**src/rtl/alu_exec_stage.sv**
```systemverilog
// alu_exec_stage: execute stage wrapping the ALU, feeding writeback.
//
// Decoded ops arrive over a valid/ready handshake. Each one is evaluated by the
// ALU against the architectural NZVC register in the same cycle it is accepted.
// The result goes into a two-entry output queue (head + skid), so in_ready can
// come straight from a flop.
//
// Optional feature macro: ALU_EXEC_PERF_CNT_EN adds perf_ops / perf_stalls.
//
// Ports:
//   clk, rst_n        clock (rising edge), asynchronous active-low reset
//   in_valid/in_ready upstream handshake (in_ready registered)
//   in_oper, in_a, in_b, in_dest, in_set_flags  decoded operation
//   flush             synchronous flush: empties the queue, drops same-cycle accept
//   flags_wr_en/flags_wr_data  direct NZVC write (wins over an accept commit)
//   flags             architectural NZVC register {N,Z,V,C}
//   out_valid/out_ready downstream handshake for the head entry
//   out_result, out_dest, out_flags  head entry contents
//   perf_ops, perf_stalls  (ALU_EXEC_PERF_CNT_EN only) saturating counters
//
// Opcodes: 0 Add, 1 Adc, 2 Sub, 3 Sbc, 4 Rsb, 5 Mul, 6 And, 7 Or, 8 Xor,
//          9 Lsl, 10 Lsr, 11 Asr, 12 Rol, 13 Ror, 14 Rlc, 15 Rrc.
// Subtract-type ops use carry = NOT borrow. Shifts/rotates use the low
// log2(WORD_WIDTH) bits of b as the amount; an amount of 0 leaves C alone.
module alu_exec_stage #(
  parameter int WORD_WIDTH    = 32,
  parameter int REG_IDX_WIDTH = 4,
  parameter int OPER_WIDTH    = 4
) (
  input  logic                     clk,
  input  logic                     rst_n,
  input  logic                     in_valid,
  output logic                     in_ready,
  input  logic [OPER_WIDTH-1:0]    in_oper,
  input  logic [WORD_WIDTH-1:0]    in_a,
  input  logic [WORD_WIDTH-1:0]    in_b,
  input  logic [REG_IDX_WIDTH-1:0] in_dest,
  input  logic                     in_set_flags,
  input  logic                     flush,
  input  logic                     flags_wr_en,
  input  logic [3:0]               flags_wr_data,
  output logic [3:0]               flags,
  output logic                     out_valid,
  input  logic                     out_ready,
  output logic [WORD_WIDTH-1:0]    out_result,
  output logic [REG_IDX_WIDTH-1:0] out_dest,
  output logic [3:0]               out_flags
`ifdef ALU_EXEC_PERF_CNT_EN
  ,
  output logic [31:0]              perf_ops,
  output logic [31:0]              perf_stalls
`endif
);

  localparam int MSB = WORD_WIDTH - 1;
  localparam int SHW = $clog2(WORD_WIDTH);

  // Flag bit positions within {N,Z,V,C}
  localparam int FN = 3;
  localparam int FZ = 2;
  localparam int FV = 1;
  localparam int FC = 0;

  localparam logic [OPER_WIDTH-1:0] OP_ADD = OPER_WIDTH'(0);
  localparam logic [OPER_WIDTH-1:0] OP_ADC = OPER_WIDTH'(1);
  localparam logic [OPER_WIDTH-1:0] OP_SUB = OPER_WIDTH'(2);
  localparam logic [OPER_WIDTH-1:0] OP_SBC = OPER_WIDTH'(3);
  localparam logic [OPER_WIDTH-1:0] OP_RSB = OPER_WIDTH'(4);
  localparam logic [OPER_WIDTH-1:0] OP_MUL = OPER_WIDTH'(5);
  localparam logic [OPER_WIDTH-1:0] OP_AND = OPER_WIDTH'(6);
  localparam logic [OPER_WIDTH-1:0] OP_OR  = OPER_WIDTH'(7);
  localparam logic [OPER_WIDTH-1:0] OP_XOR = OPER_WIDTH'(8);
  localparam logic [OPER_WIDTH-1:0] OP_LSL = OPER_WIDTH'(9);
  localparam logic [OPER_WIDTH-1:0] OP_LSR = OPER_WIDTH'(10);
  localparam logic [OPER_WIDTH-1:0] OP_ASR = OPER_WIDTH'(11);
  localparam logic [OPER_WIDTH-1:0] OP_ROL = OPER_WIDTH'(12);
  localparam logic [OPER_WIDTH-1:0] OP_ROR = OPER_WIDTH'(13);
  localparam logic [OPER_WIDTH-1:0] OP_RLC = OPER_WIDTH'(14);
  localparam logic [OPER_WIDTH-1:0] OP_RRC = OPER_WIDTH'(15);

  typedef enum logic [1:0] {
    Q_EMPTY = 2'd0,
    Q_ONE   = 2'd1,
    Q_FULL  = 2'd2
  } q_state_t;

  // ---------------------------------------------------------------------------
  // State
  // ---------------------------------------------------------------------------
  q_state_t                 q_state_r, q_cand_s, q_next_s;
  logic                     in_ready_r, out_valid_r;
  logic [3:0]               flags_r;
  logic [WORD_WIDTH-1:0]    head_result_r, skid_result_r;
  logic [REG_IDX_WIDTH-1:0] head_dest_r, skid_dest_r;
  logic [3:0]               head_flags_r, skid_flags_r;

  logic accept_s, pop_s;
  logic load_head_new_s, load_skid_new_s, load_head_skid_s;

  // ---------------------------------------------------------------------------
  // ALU datapath
  // ---------------------------------------------------------------------------
  logic                       c_in_s;
  logic [WORD_WIDTH-1:0]      add_x_s, add_y_s;
  logic                       add_cin_s;
  logic [WORD_WIDTH:0]        add_sum_s;
  logic                       add_ovf_s;
  logic [WORD_WIDTH-1:0]      mul_s;
  logic [SHW-1:0]             sh_s, sh_rev_s;
  logic                       sh_zero_s;
  logic [WORD_WIDTH:0]        lsl_wide_s, lsr_wide_s;
  logic signed [WORD_WIDTH:0] asr_wide_s;
  logic [WORD_WIDTH-1:0]      rol_s, ror_s;
  logic [WORD_WIDTH-1:0]      alu_result_s;
  logic [3:0]                 alu_flags_s;
  logic                       alu_op_ok_s;

  assign c_in_s = flags_r[FC];

  // Adder operand selection: every subtract form is x + ~y + carry-in
  always_comb begin
    add_x_s   = in_a;
    add_y_s   = in_b;
    add_cin_s = 1'b0;
    case (in_oper)
      OP_ADC: add_cin_s = c_in_s;
      OP_SUB: begin
        add_y_s   = ~in_b;
        add_cin_s = 1'b1;
      end
      OP_SBC: begin
        add_y_s   = ~in_b;
        add_cin_s = c_in_s;
      end
      OP_RSB: begin
        add_x_s   = ~in_a;
        add_cin_s = 1'b1;
      end
      default: add_cin_s = 1'b0;
    endcase
  end

  assign add_sum_s = {1'b0, add_x_s} + {1'b0, add_y_s} + {{WORD_WIDTH{1'b0}}, add_cin_s};
  // Signed overflow: both addends share a sign that the sum does not
  assign add_ovf_s = (add_x_s[MSB] == add_y_s[MSB]) && (add_sum_s[MSB] != add_x_s[MSB]);
  assign mul_s     = in_a * in_b;

  // Shifters carry one extra bit so the last bit shifted out lands in C
  assign sh_s       = in_b[SHW-1:0];
  assign sh_zero_s  = (sh_s == {SHW{1'b0}});
  assign sh_rev_s   = {SHW{1'b0}} - sh_s;
  assign lsl_wide_s = {1'b0, in_a} << sh_s;
  assign lsr_wide_s = {in_a, 1'b0} >> sh_s;
  assign asr_wide_s = $signed({in_a, 1'b0}) >>> sh_s;
  // With amount 0 the complementary shift is also 0, so both terms equal a
  assign rol_s      = (in_a << sh_s) | (in_a >> sh_rev_s);
  assign ror_s      = (in_a >> sh_s) | (in_a << sh_rev_s);

  // Result and flag selection; V and C pass through unless the op defines them
  always_comb begin
    alu_result_s = {WORD_WIDTH{1'b0}};
    alu_flags_s  = flags_r;
    alu_op_ok_s  = 1'b1;
    case (in_oper)
      OP_ADD, OP_ADC, OP_SUB, OP_SBC, OP_RSB: begin
        alu_result_s    = add_sum_s[MSB:0];
        alu_flags_s[FC] = add_sum_s[WORD_WIDTH];
        alu_flags_s[FV] = add_ovf_s;
      end
      OP_MUL: alu_result_s = mul_s;
      OP_AND: alu_result_s = in_a & in_b;
      OP_OR:  alu_result_s = in_a | in_b;
      OP_XOR: alu_result_s = in_a ^ in_b;
      OP_LSL: begin
        alu_result_s    = lsl_wide_s[MSB:0];
        alu_flags_s[FC] = sh_zero_s ? c_in_s : lsl_wide_s[WORD_WIDTH];
      end
      OP_LSR: begin
        alu_result_s    = lsr_wide_s[WORD_WIDTH:1];
        alu_flags_s[FC] = sh_zero_s ? c_in_s : lsr_wide_s[0];
      end
      OP_ASR: begin
        alu_result_s    = asr_wide_s[WORD_WIDTH:1];
        alu_flags_s[FC] = sh_zero_s ? c_in_s : asr_wide_s[0];
      end
      OP_ROL: begin
        alu_result_s    = rol_s;
        alu_flags_s[FC] = sh_zero_s ? c_in_s : rol_s[0];
      end
      OP_ROR: begin
        alu_result_s    = ror_s;
        alu_flags_s[FC] = sh_zero_s ? c_in_s : ror_s[MSB];
      end
      OP_RLC: begin
        alu_result_s    = {in_a[MSB-1:0], c_in_s};
        alu_flags_s[FC] = in_a[MSB];
      end
      OP_RRC: begin
        alu_result_s    = {c_in_s, in_a[MSB:1]};
        alu_flags_s[FC] = in_a[0];
      end
      default: alu_op_ok_s = 1'b0;
    endcase
    if (alu_op_ok_s) begin
      alu_flags_s[FN] = alu_result_s[MSB];
      alu_flags_s[FZ] = (alu_result_s == {WORD_WIDTH{1'b0}});
    end else begin
      alu_result_s = {WORD_WIDTH{1'b0}};
      alu_flags_s  = flags_r;
    end
  end

  // ---------------------------------------------------------------------------
  // Output queue control
  // ---------------------------------------------------------------------------
  assign accept_s = in_valid & in_ready_r & ~flush;
  assign pop_s    = out_valid_r & out_ready;

  // Queue next-state and entry load selects
  always_comb begin
    q_cand_s         = q_state_r;
    load_head_new_s  = 1'b0;
    load_skid_new_s  = 1'b0;
    load_head_skid_s = 1'b0;
    case (q_state_r)
      Q_EMPTY: begin
        if (accept_s) begin
          q_cand_s        = Q_ONE;
          load_head_new_s = 1'b1;
        end else begin
          q_cand_s = Q_EMPTY;
        end
      end
      Q_ONE: begin
        if (accept_s && !pop_s) begin
          q_cand_s        = Q_FULL;
          load_skid_new_s = 1'b1;
        end else if (accept_s && pop_s) begin
          q_cand_s        = Q_ONE;
          load_head_new_s = 1'b1;
        end else if (pop_s) begin
          q_cand_s = Q_EMPTY;
        end else begin
          q_cand_s = Q_ONE;
        end
      end
      Q_FULL: begin
        if (pop_s) begin
          q_cand_s         = Q_ONE;
          load_head_skid_s = 1'b1;
        end else begin
          q_cand_s = Q_FULL;
        end
      end
      default: q_cand_s = Q_EMPTY;
    endcase
    q_next_s = flush ? Q_EMPTY : q_cand_s;
  end

  // Queue state plus handshake flags, both derived from the next state
  always_ff @(posedge clk or negedge rst_n) begin
    if (!rst_n) begin
      q_state_r   <= Q_EMPTY;
      in_ready_r  <= 1'b1;
      out_valid_r <= 1'b0;
    end else begin
      q_state_r   <= q_next_s;
      in_ready_r  <= (q_next_s != Q_FULL);
      out_valid_r <= (q_next_s != Q_EMPTY);
    end
  end

  // Head and skid entry storage
  always_ff @(posedge clk or negedge rst_n) begin
    if (!rst_n) begin
      head_result_r <= {WORD_WIDTH{1'b0}};
      head_dest_r   <= {REG_IDX_WIDTH{1'b0}};
      head_flags_r  <= 4'b0000;
      skid_result_r <= {WORD_WIDTH{1'b0}};
      skid_dest_r   <= {REG_IDX_WIDTH{1'b0}};
      skid_flags_r  <= 4'b0000;
    end else begin
      if (load_head_new_s) begin
        head_result_r <= alu_result_s;
        head_dest_r   <= in_dest;
        head_flags_r  <= alu_flags_s;
      end else if (load_head_skid_s) begin
        head_result_r <= skid_result_r;
        head_dest_r   <= skid_dest_r;
        head_flags_r  <= skid_flags_r;
      end
      if (load_skid_new_s) begin
        skid_result_r <= alu_result_s;
        skid_dest_r   <= in_dest;
        skid_flags_r  <= alu_flags_s;
      end
    end
  end

  // Architectural flags: direct write beats an accept commit; flush leaves them alone
  always_ff @(posedge clk or negedge rst_n) begin
    if (!rst_n) begin
      flags_r <= 4'b0000;
    end else if (flags_wr_en) begin
      flags_r <= flags_wr_data;
    end else if (accept_s && in_set_flags && alu_op_ok_s) begin
      flags_r <= alu_flags_s;
    end
  end

  assign in_ready   = in_ready_r;
  assign out_valid  = out_valid_r;
  assign out_result = head_result_r;
  assign out_dest   = head_dest_r;
  assign out_flags  = head_flags_r;
  assign flags      = flags_r;

`ifdef ALU_EXEC_PERF_CNT_EN
  logic [31:0] perf_ops_r, perf_stalls_r;

  // Saturating accept and stall counters, untouched by flush
  always_ff @(posedge clk or negedge rst_n) begin
    if (!rst_n) begin
      perf_ops_r    <= 32'd0;
      perf_stalls_r <= 32'd0;
    end else begin
      if (accept_s && (perf_ops_r != 32'hFFFF_FFFF)) begin
        perf_ops_r <= perf_ops_r + 32'd1;
      end
      if (in_valid && !in_ready_r && (perf_stalls_r != 32'hFFFF_FFFF)) begin
        perf_stalls_r <= perf_stalls_r + 32'd1;
      end
    end
  end

  assign perf_ops    = perf_ops_r;
  assign perf_stalls = perf_stalls_r;
`endif

endmodule

```
**config.mk**
```make
export PLATFORM = ihp-sg13g2
export DESIGN_NAME = alu_exec_stage
export DESIGN_NICKNAME = d
export VERILOG_FILES = /design/src/rtl/alu_exec_stage.sv
export SDC_FILE = /design/constraint.sdc
export NUM_CORES = 2
export LEC_CHECK = 0
export BUFFER_PORTS_ARGS = -buffer_cell sg13g2_buf_2
export CORE_AREA = 22 22 416 380
export CTS_BUF_LIST = sg13g2_buf_4 sg13g2_buf_8
export DETAILED_ROUTE_END_ITERATION = 16
export DIE_AREA = 0 0 438 402
export GPL_TIMING_DRIVEN = 0
export MAX_ROUTING_LAYER = Metal4
export PLACE_DENSITY = 0.73
export SLEW_MARGIN = 30
export SYNTH_ARGS = -nofsm -noshare
export SYNTH_HDL_FRONTEND = slang
export SYNTH_SLANG_ARGS = --single-unit
```
**constraint.sdc**
```tcl
create_clock -name clk -period 11.15 [get_ports clk]
set_input_delay 1.6725 -clock clk [delete_from_list [all_inputs] [get_ports clk]]
set_output_delay 1.6725 -clock clk [all_outputs]
set_load 0.05 [all_outputs]
```
* Word-level counts from Yosys, hierarchy flattened
Index checks and enable logic that the tools add are counted.
Word-level totals: bits in registers 88, input port bits 83, output and inout bits 46
Operators by class: add/sub/neg operators 3, multipliers 1, equality and inequality tests 20, shift operators 7, muxes and demuxes 34, bitwise gates (word level) 11, reductions and logical operators 16
Operator list (count):
- $pmux 32 s12 | 1
- $mux 32 | 4
- $or 32x32->32 | 3
- $not 32->32 | 2
- $shl 32x5->32 | 2
- $shr 32x5->32 | 2
- $add 32x32->33 | 1
- $add 33x1->33 | 1
- $shl 32x5->33 | 1
- $shr 33x5->33 | 1
- $sshr 33x5->33 | 1
- $and 32x32->32 | 1
- $eq 4x4->1 const B | 8
- $logic_not 32->1 | 1
- $mul 32x32->32 | 1
- $xor 32x32->32 | 1
- $mux 4 | 6
- $eq 4x3->1 const B | 4
- $mux 1 | 16
- $eq 4x2->1 const B | 2
- $pmux 1 s8 | 1
- $mux 2 | 3
- $pmux 2 s3 | 1
- $reduce_bool 2->1 | 3
- other kinds (17) | 25

* Longest topological paths before layout
depth after elaboration 10, gate-level depth with buffers 38, mapped depth without buffers 26

* Least setup slack after synthesis
OpenSTA, ideal clock, no wires.
kind input -> register, start point in in_a[4], end point reg flags_r[2] (netlist: flags[2]), arrival 5.797 ns, data required time 11.023 ns, path slack 5.226 ns, stages 32, path buffers 6, path through buf_8 > buf_8 > a22oi_1 > o21ai_1 > buf_1 > xnor2_1 > xnor2_1 > xnor2_1 > xnor2_1 > mux2_1 > a221oi_1 > buf_1 > xor2_1 > xnor2_1 > mux2_1 > a21oi_1 > a22oi_1 > a21o_1 > o21ai_1 > nand3b_1 > a21o_1 > buf_4 > a221oi_1 > buf_4 > or3_2 > a21oi_2 > nor4_2 > and4_1 > nand4_1 > or4_1 > or4_1 > a22oi_1
On the way: word-level cells in the longest chain between the ends 8, elaborated cells between the ends (all ways) 21, those cells by class 2 x add/sub; 1 x mul; 7 x shift; 4 x mux; 6 x bitwise; 1 x reduce/logical
Ends and longest elaborated chain:
- start: declaration | RTL line 35 | input logic [WORD_WIDTH-1:0] in_a,
- $not 32->32 | RTL line 136 | add_x_s = ~in_a;
- $mux 32 | RTL line 125 | case (in_oper)
- $add 32x32->33 | RTL line 143 | assign add_sum_s = {1'b0, add_x_s} + {1'b0, add_y_s} + {{WORD_WIDTH{1'b0}}, add_cin_s};
- $add 33x1->33 | RTL line 143
- $pmux 32 s12 (*) | RTL line 164 | case (in_oper)
- $logic_not 32->1 (*) | RTL line 206 | alu_flags_s[FZ] = (alu_result_s == {WORD_WIDTH{1'b0}});
- $mux 4 (*) | RTL line 306 | end else if (accept_s && in_set_flags && alu_op_ok_s) begin
- $mux 4 (*) | RTL line 304 | end else if (flags_wr_en) begin
- end signal: assignment | RTL line 305 | flags_r <= flags_wr_data;
- end signal: assignment | RTL line 307 | flags_r <= alu_flags_s;
- end: declaration | RTL line 92 | logic [3:0] flags_r;
Mark *: on every way between the ends. The rest lies on a longest branch, timed or not. The select of a mux whose other input is x is not followed. A chain may end at the register's enable or synchronous reset.

* Worst setup path after layout
start point in in_a[2], end point reg head_flags_r[2] (netlist: out_flags[2])
On the way: word-level cells in the longest chain between the ends 7, elaborated cells between the ends (all ways) 20, those cells by class 2 x add/sub; 1 x mul; 7 x shift; 3 x mux; 6 x bitwise; 1 x reduce/logical
Ends and longest elaborated chain:
- $not 32->32 | RTL line 136
- $mux 32 | RTL line 125
- $add 32x32->33 | RTL line 143
- $add 33x1->33 | RTL line 143
- $pmux 32 s12 (*) | RTL line 164
- $logic_not 32->1 (*) | RTL line 206
- $mux 4 (*) | RTL line 283 | if (load_head_new_s) begin
- end signal: assignment | RTL line 286 | head_flags_r <= alu_flags_s;
- end signal: assignment | RTL line 290 | head_flags_r <= skid_flags_r;
- end: declaration | RTL line 95 | logic [3:0] head_flags_r, skid_flags_r;
Mark *: on every way between the ends. The rest lies on a longest branch, timed or not.

==> impl_results.md <==
* Outcome: finished with violations
* Failing checks: fanout limit
* Critical path class: input pin to flip-flop
* Antenna violations before repair at 0
* Final Skew at ~0.0046 ns
* Core Area at between 100,000 and 150,000 um^2
* Crit-path max cell delay at 0.48 ns
* Syn. warnings at 1
* Count of cell types in the netlist at 38
* Row count at 94
* Vias per std cell at 7.418
* WHS Path Cells at 2
* Avg Inst Size Synth at 10.88 um^2
* I/O Buffers at 67
* Clock Path Buffers at 2
* Max-fanout violation count at 1
* HP Start: skid_flags_r[0]
* Drt drc at 0
* RSZ-0062 raised after global routing: no
* 1st-iter DRT viols at 7,038
* CTS tree: built
* Vias in the first global route at around 46,000
* Die area at between 150,000 and 200,000 um^2
* N_taps at 0
* Pre-antenna DRT Iters at 8
* Via count at around 51,000
* Yosys top cell area share at 17.91%
* Worst hold path type: flip-flop to flip-flop
* Final period utilization at 80.67%
* CP Capture Type: flip-flop
* Final wirelength at 259,400 um
* GPL Wtd Cong at 0.9166
* Worst path required time at 11.26 ns
* Most common cell in the netlist: nand2_1
* WHS Endpoint: skid_flags_r[0]
* Clock Latency Late Sink at between 0.2 and 0.25 ns
* Aggregate negative setup slack at 0 ns
* Fraction of layout cells with a size suffix above 1 at roughly 4.6%
* Die Wd at between 400 and 500 um
* Most numerous cell on the critical path: xnor2_1
* Die height at roughly 400 um
* Reg2reg setup slack at between 6 and 7 ns
* Reg2reg path depth at 27
* Data arrival, critical path at between 9 and 10 ns
* Worst r2r src: flags[0]
* Peak supply drop at approximately 21,000 uV
* Post-DP HPWL at 223,300 um
* Largest net degree at the start of global routing at 17
* Layout area overhead at 5.845%
* Synth Register Bits at 86
* Post-Synthesis Net Count at ~6,500
* Endpoints failing setup at 0
* # diodes at 0
* Drt wl/cell at ~38 um
* Commonest cells post-synth: nand2_1 (1,085), xnor2_1 (857), o21ai_1 (686)
* PwrDens at about 150 nW/um^2
* Cts bufs inserted at 17
* Slowest CP cell: nor4_1
* Clock transition at path regs at ~0.030 ns
* Routed Antenna Nets at 0
* Final #Nets at around 7,000
* Crit-path max FO at 8
* Synth Cell Area at ~69,000 um^2
* Area leader, netlist: xnor2_1
* Setup bufs post-CTS at 0
* Final Critical Period at between 8 and 9 ns
* Initial Util at between 40% and 50%
* Total congestion overflow at 0
* F_max at 111.2 MHz
* Post-CTS sizing at 0
* Seq/Total Area, Yosys at 6.065%
* Startpoint Class: input pin
* Clock Sinks at between 80 and 90
* All-Layer GR Usage at ~25%
* Root Driver: buf_8
* Final Max Tran Viols at 0
* Max-cap violation count at 0
* First-pass GRT wire length at between 300,000 and 400,000 um
* Most used DFF post-synth: dfrbpq_1
* Headroom to the max-slew limit at 74.19%
* Final Hold Viols at 0
* Slew @ Worst Pin at about 0.65 ns
* I/O Pins at between 100 and 150
* Max H-tree Level at 4
* Synth Instances at around 6,400
* Synth area leaders: xnor2_1 (18%), nand2_1 (11%), o21ai_1 (9.0%)
* Core Util, Final at a little over half
* Hold_buf cts at 0
* Critical R2R Capture: out_flags[2]
* Pleak at about 4.5 uW
[area by class of cell]
| cell class | instances | area (um^2) |
|---|---|---|
| plain buffers | 690 | 6965 |
| repair buffers | 480 | 3605 |
| flip-flops and latches | 86 | 4213 |
| inverters | 125 | 680.4 |
| clock buffers | 17 | 401.0 |
| clock inverters | 10 | 54.43 |
| multi-input cells | 5486 | 57610 |
| fillers | 8651 | 66320 |
[power breakdown]
part / internal (uW) / switching, uW
combinational: 3590 / 6550
clock: 114 / 79.2
sequential: 583 / 41.3
total: 4290 / 6670
[per-stage QoR]
stage	hold slack, ns	setup WS [ns]	std cells	total power [uW]	cell area (um^2)
after floorplan	0.2623	5.226	6387	7304	69470
after global placement	0.2708	4.004	6454	9999	70080
after detailed placement	0.2765	2.335	6867	10260	73080
after CTS	0.2851	2.556	6894	10480	73530
after global routing	0.2954	1.933	6894	11560	73530
final	0.2857	2.155	6894	10960	73530
[registers in the layout, indices dropped and copies added, names as in the netlist]
name           cells
out_result        32
skid_result_r     32
flags              4
out_dest           4
skid_dest_r        4
out_flags          3
skid_flags_r       3
q_state_r          2
in_ready           1
out_valid          1
[placed cells by master, fill, tap and decap left out, types with 178 or more instances in the layout]
| master | count |
|---|---|
| xnor2_1 | 857 |
| nor2_1 | 486 |
| a21oi_1 | 450 |
| and2_1 | 189 |
| nand2_1 | 1085 |
| mux2_1 | 178 |
| a22oi_1 | 201 |
| buf_1 | 894 |
| xor2_1 | 255 |
| o21ai_1 | 686 |
[how the worst max path moves through the flow]
stage          startpoint         endpoint  slack, ns  cells after the start
2_1_floorplan     in_a[4]         flags[2]       5.23                     32
3_3_place_gp      in_a[0]  skid_flags_r[2]       4.00                     30
3_5_place_dp      in_a[2]  skid_flags_r[2]       2.33                     36
4_1_cts           in_a[2]  skid_flags_r[2]       2.56                     36
5_1_grt           in_a[2]  skid_flags_r[2]       1.93                     36
6_report          in_a[2]     out_flags[2]       2.16                     37
[layer usage]
layer | wire length (um) | global-route usage [%] | share of wire (%)
Metal2 | 95570 | 40.43 | 37
Metal3 | 125000 | 32.06 | 48
Metal4 | 38850 | 2.112 | 15
Metal5 | 0 | - | 0
[logic make-up after synthesis]
| family | share of synthesized area (%) |
|---|---|
| AOI/OAI and AO/OA | 22.55 |
| xor gates and xnor gates | 23.24 |
| buffers and inverters | 11.01 |
| DFF | 6.065 |
| muxes | 6.076 |
| and+or+nand+nor | 31.06 |
[critical path, delay by kind of cell]
family / cells / cell delay (ns)
XOR/XNOR: 12 / 2.06
AO/OA/AOI/OAI: 2 / 0.45
AND/OR/NAND/NOR: 6 / 1.22
buffers and inverters: 16 / 3.52
multiplexers: 1 / 0.15
Note: power is estimated with default switching activity, not from simulation.
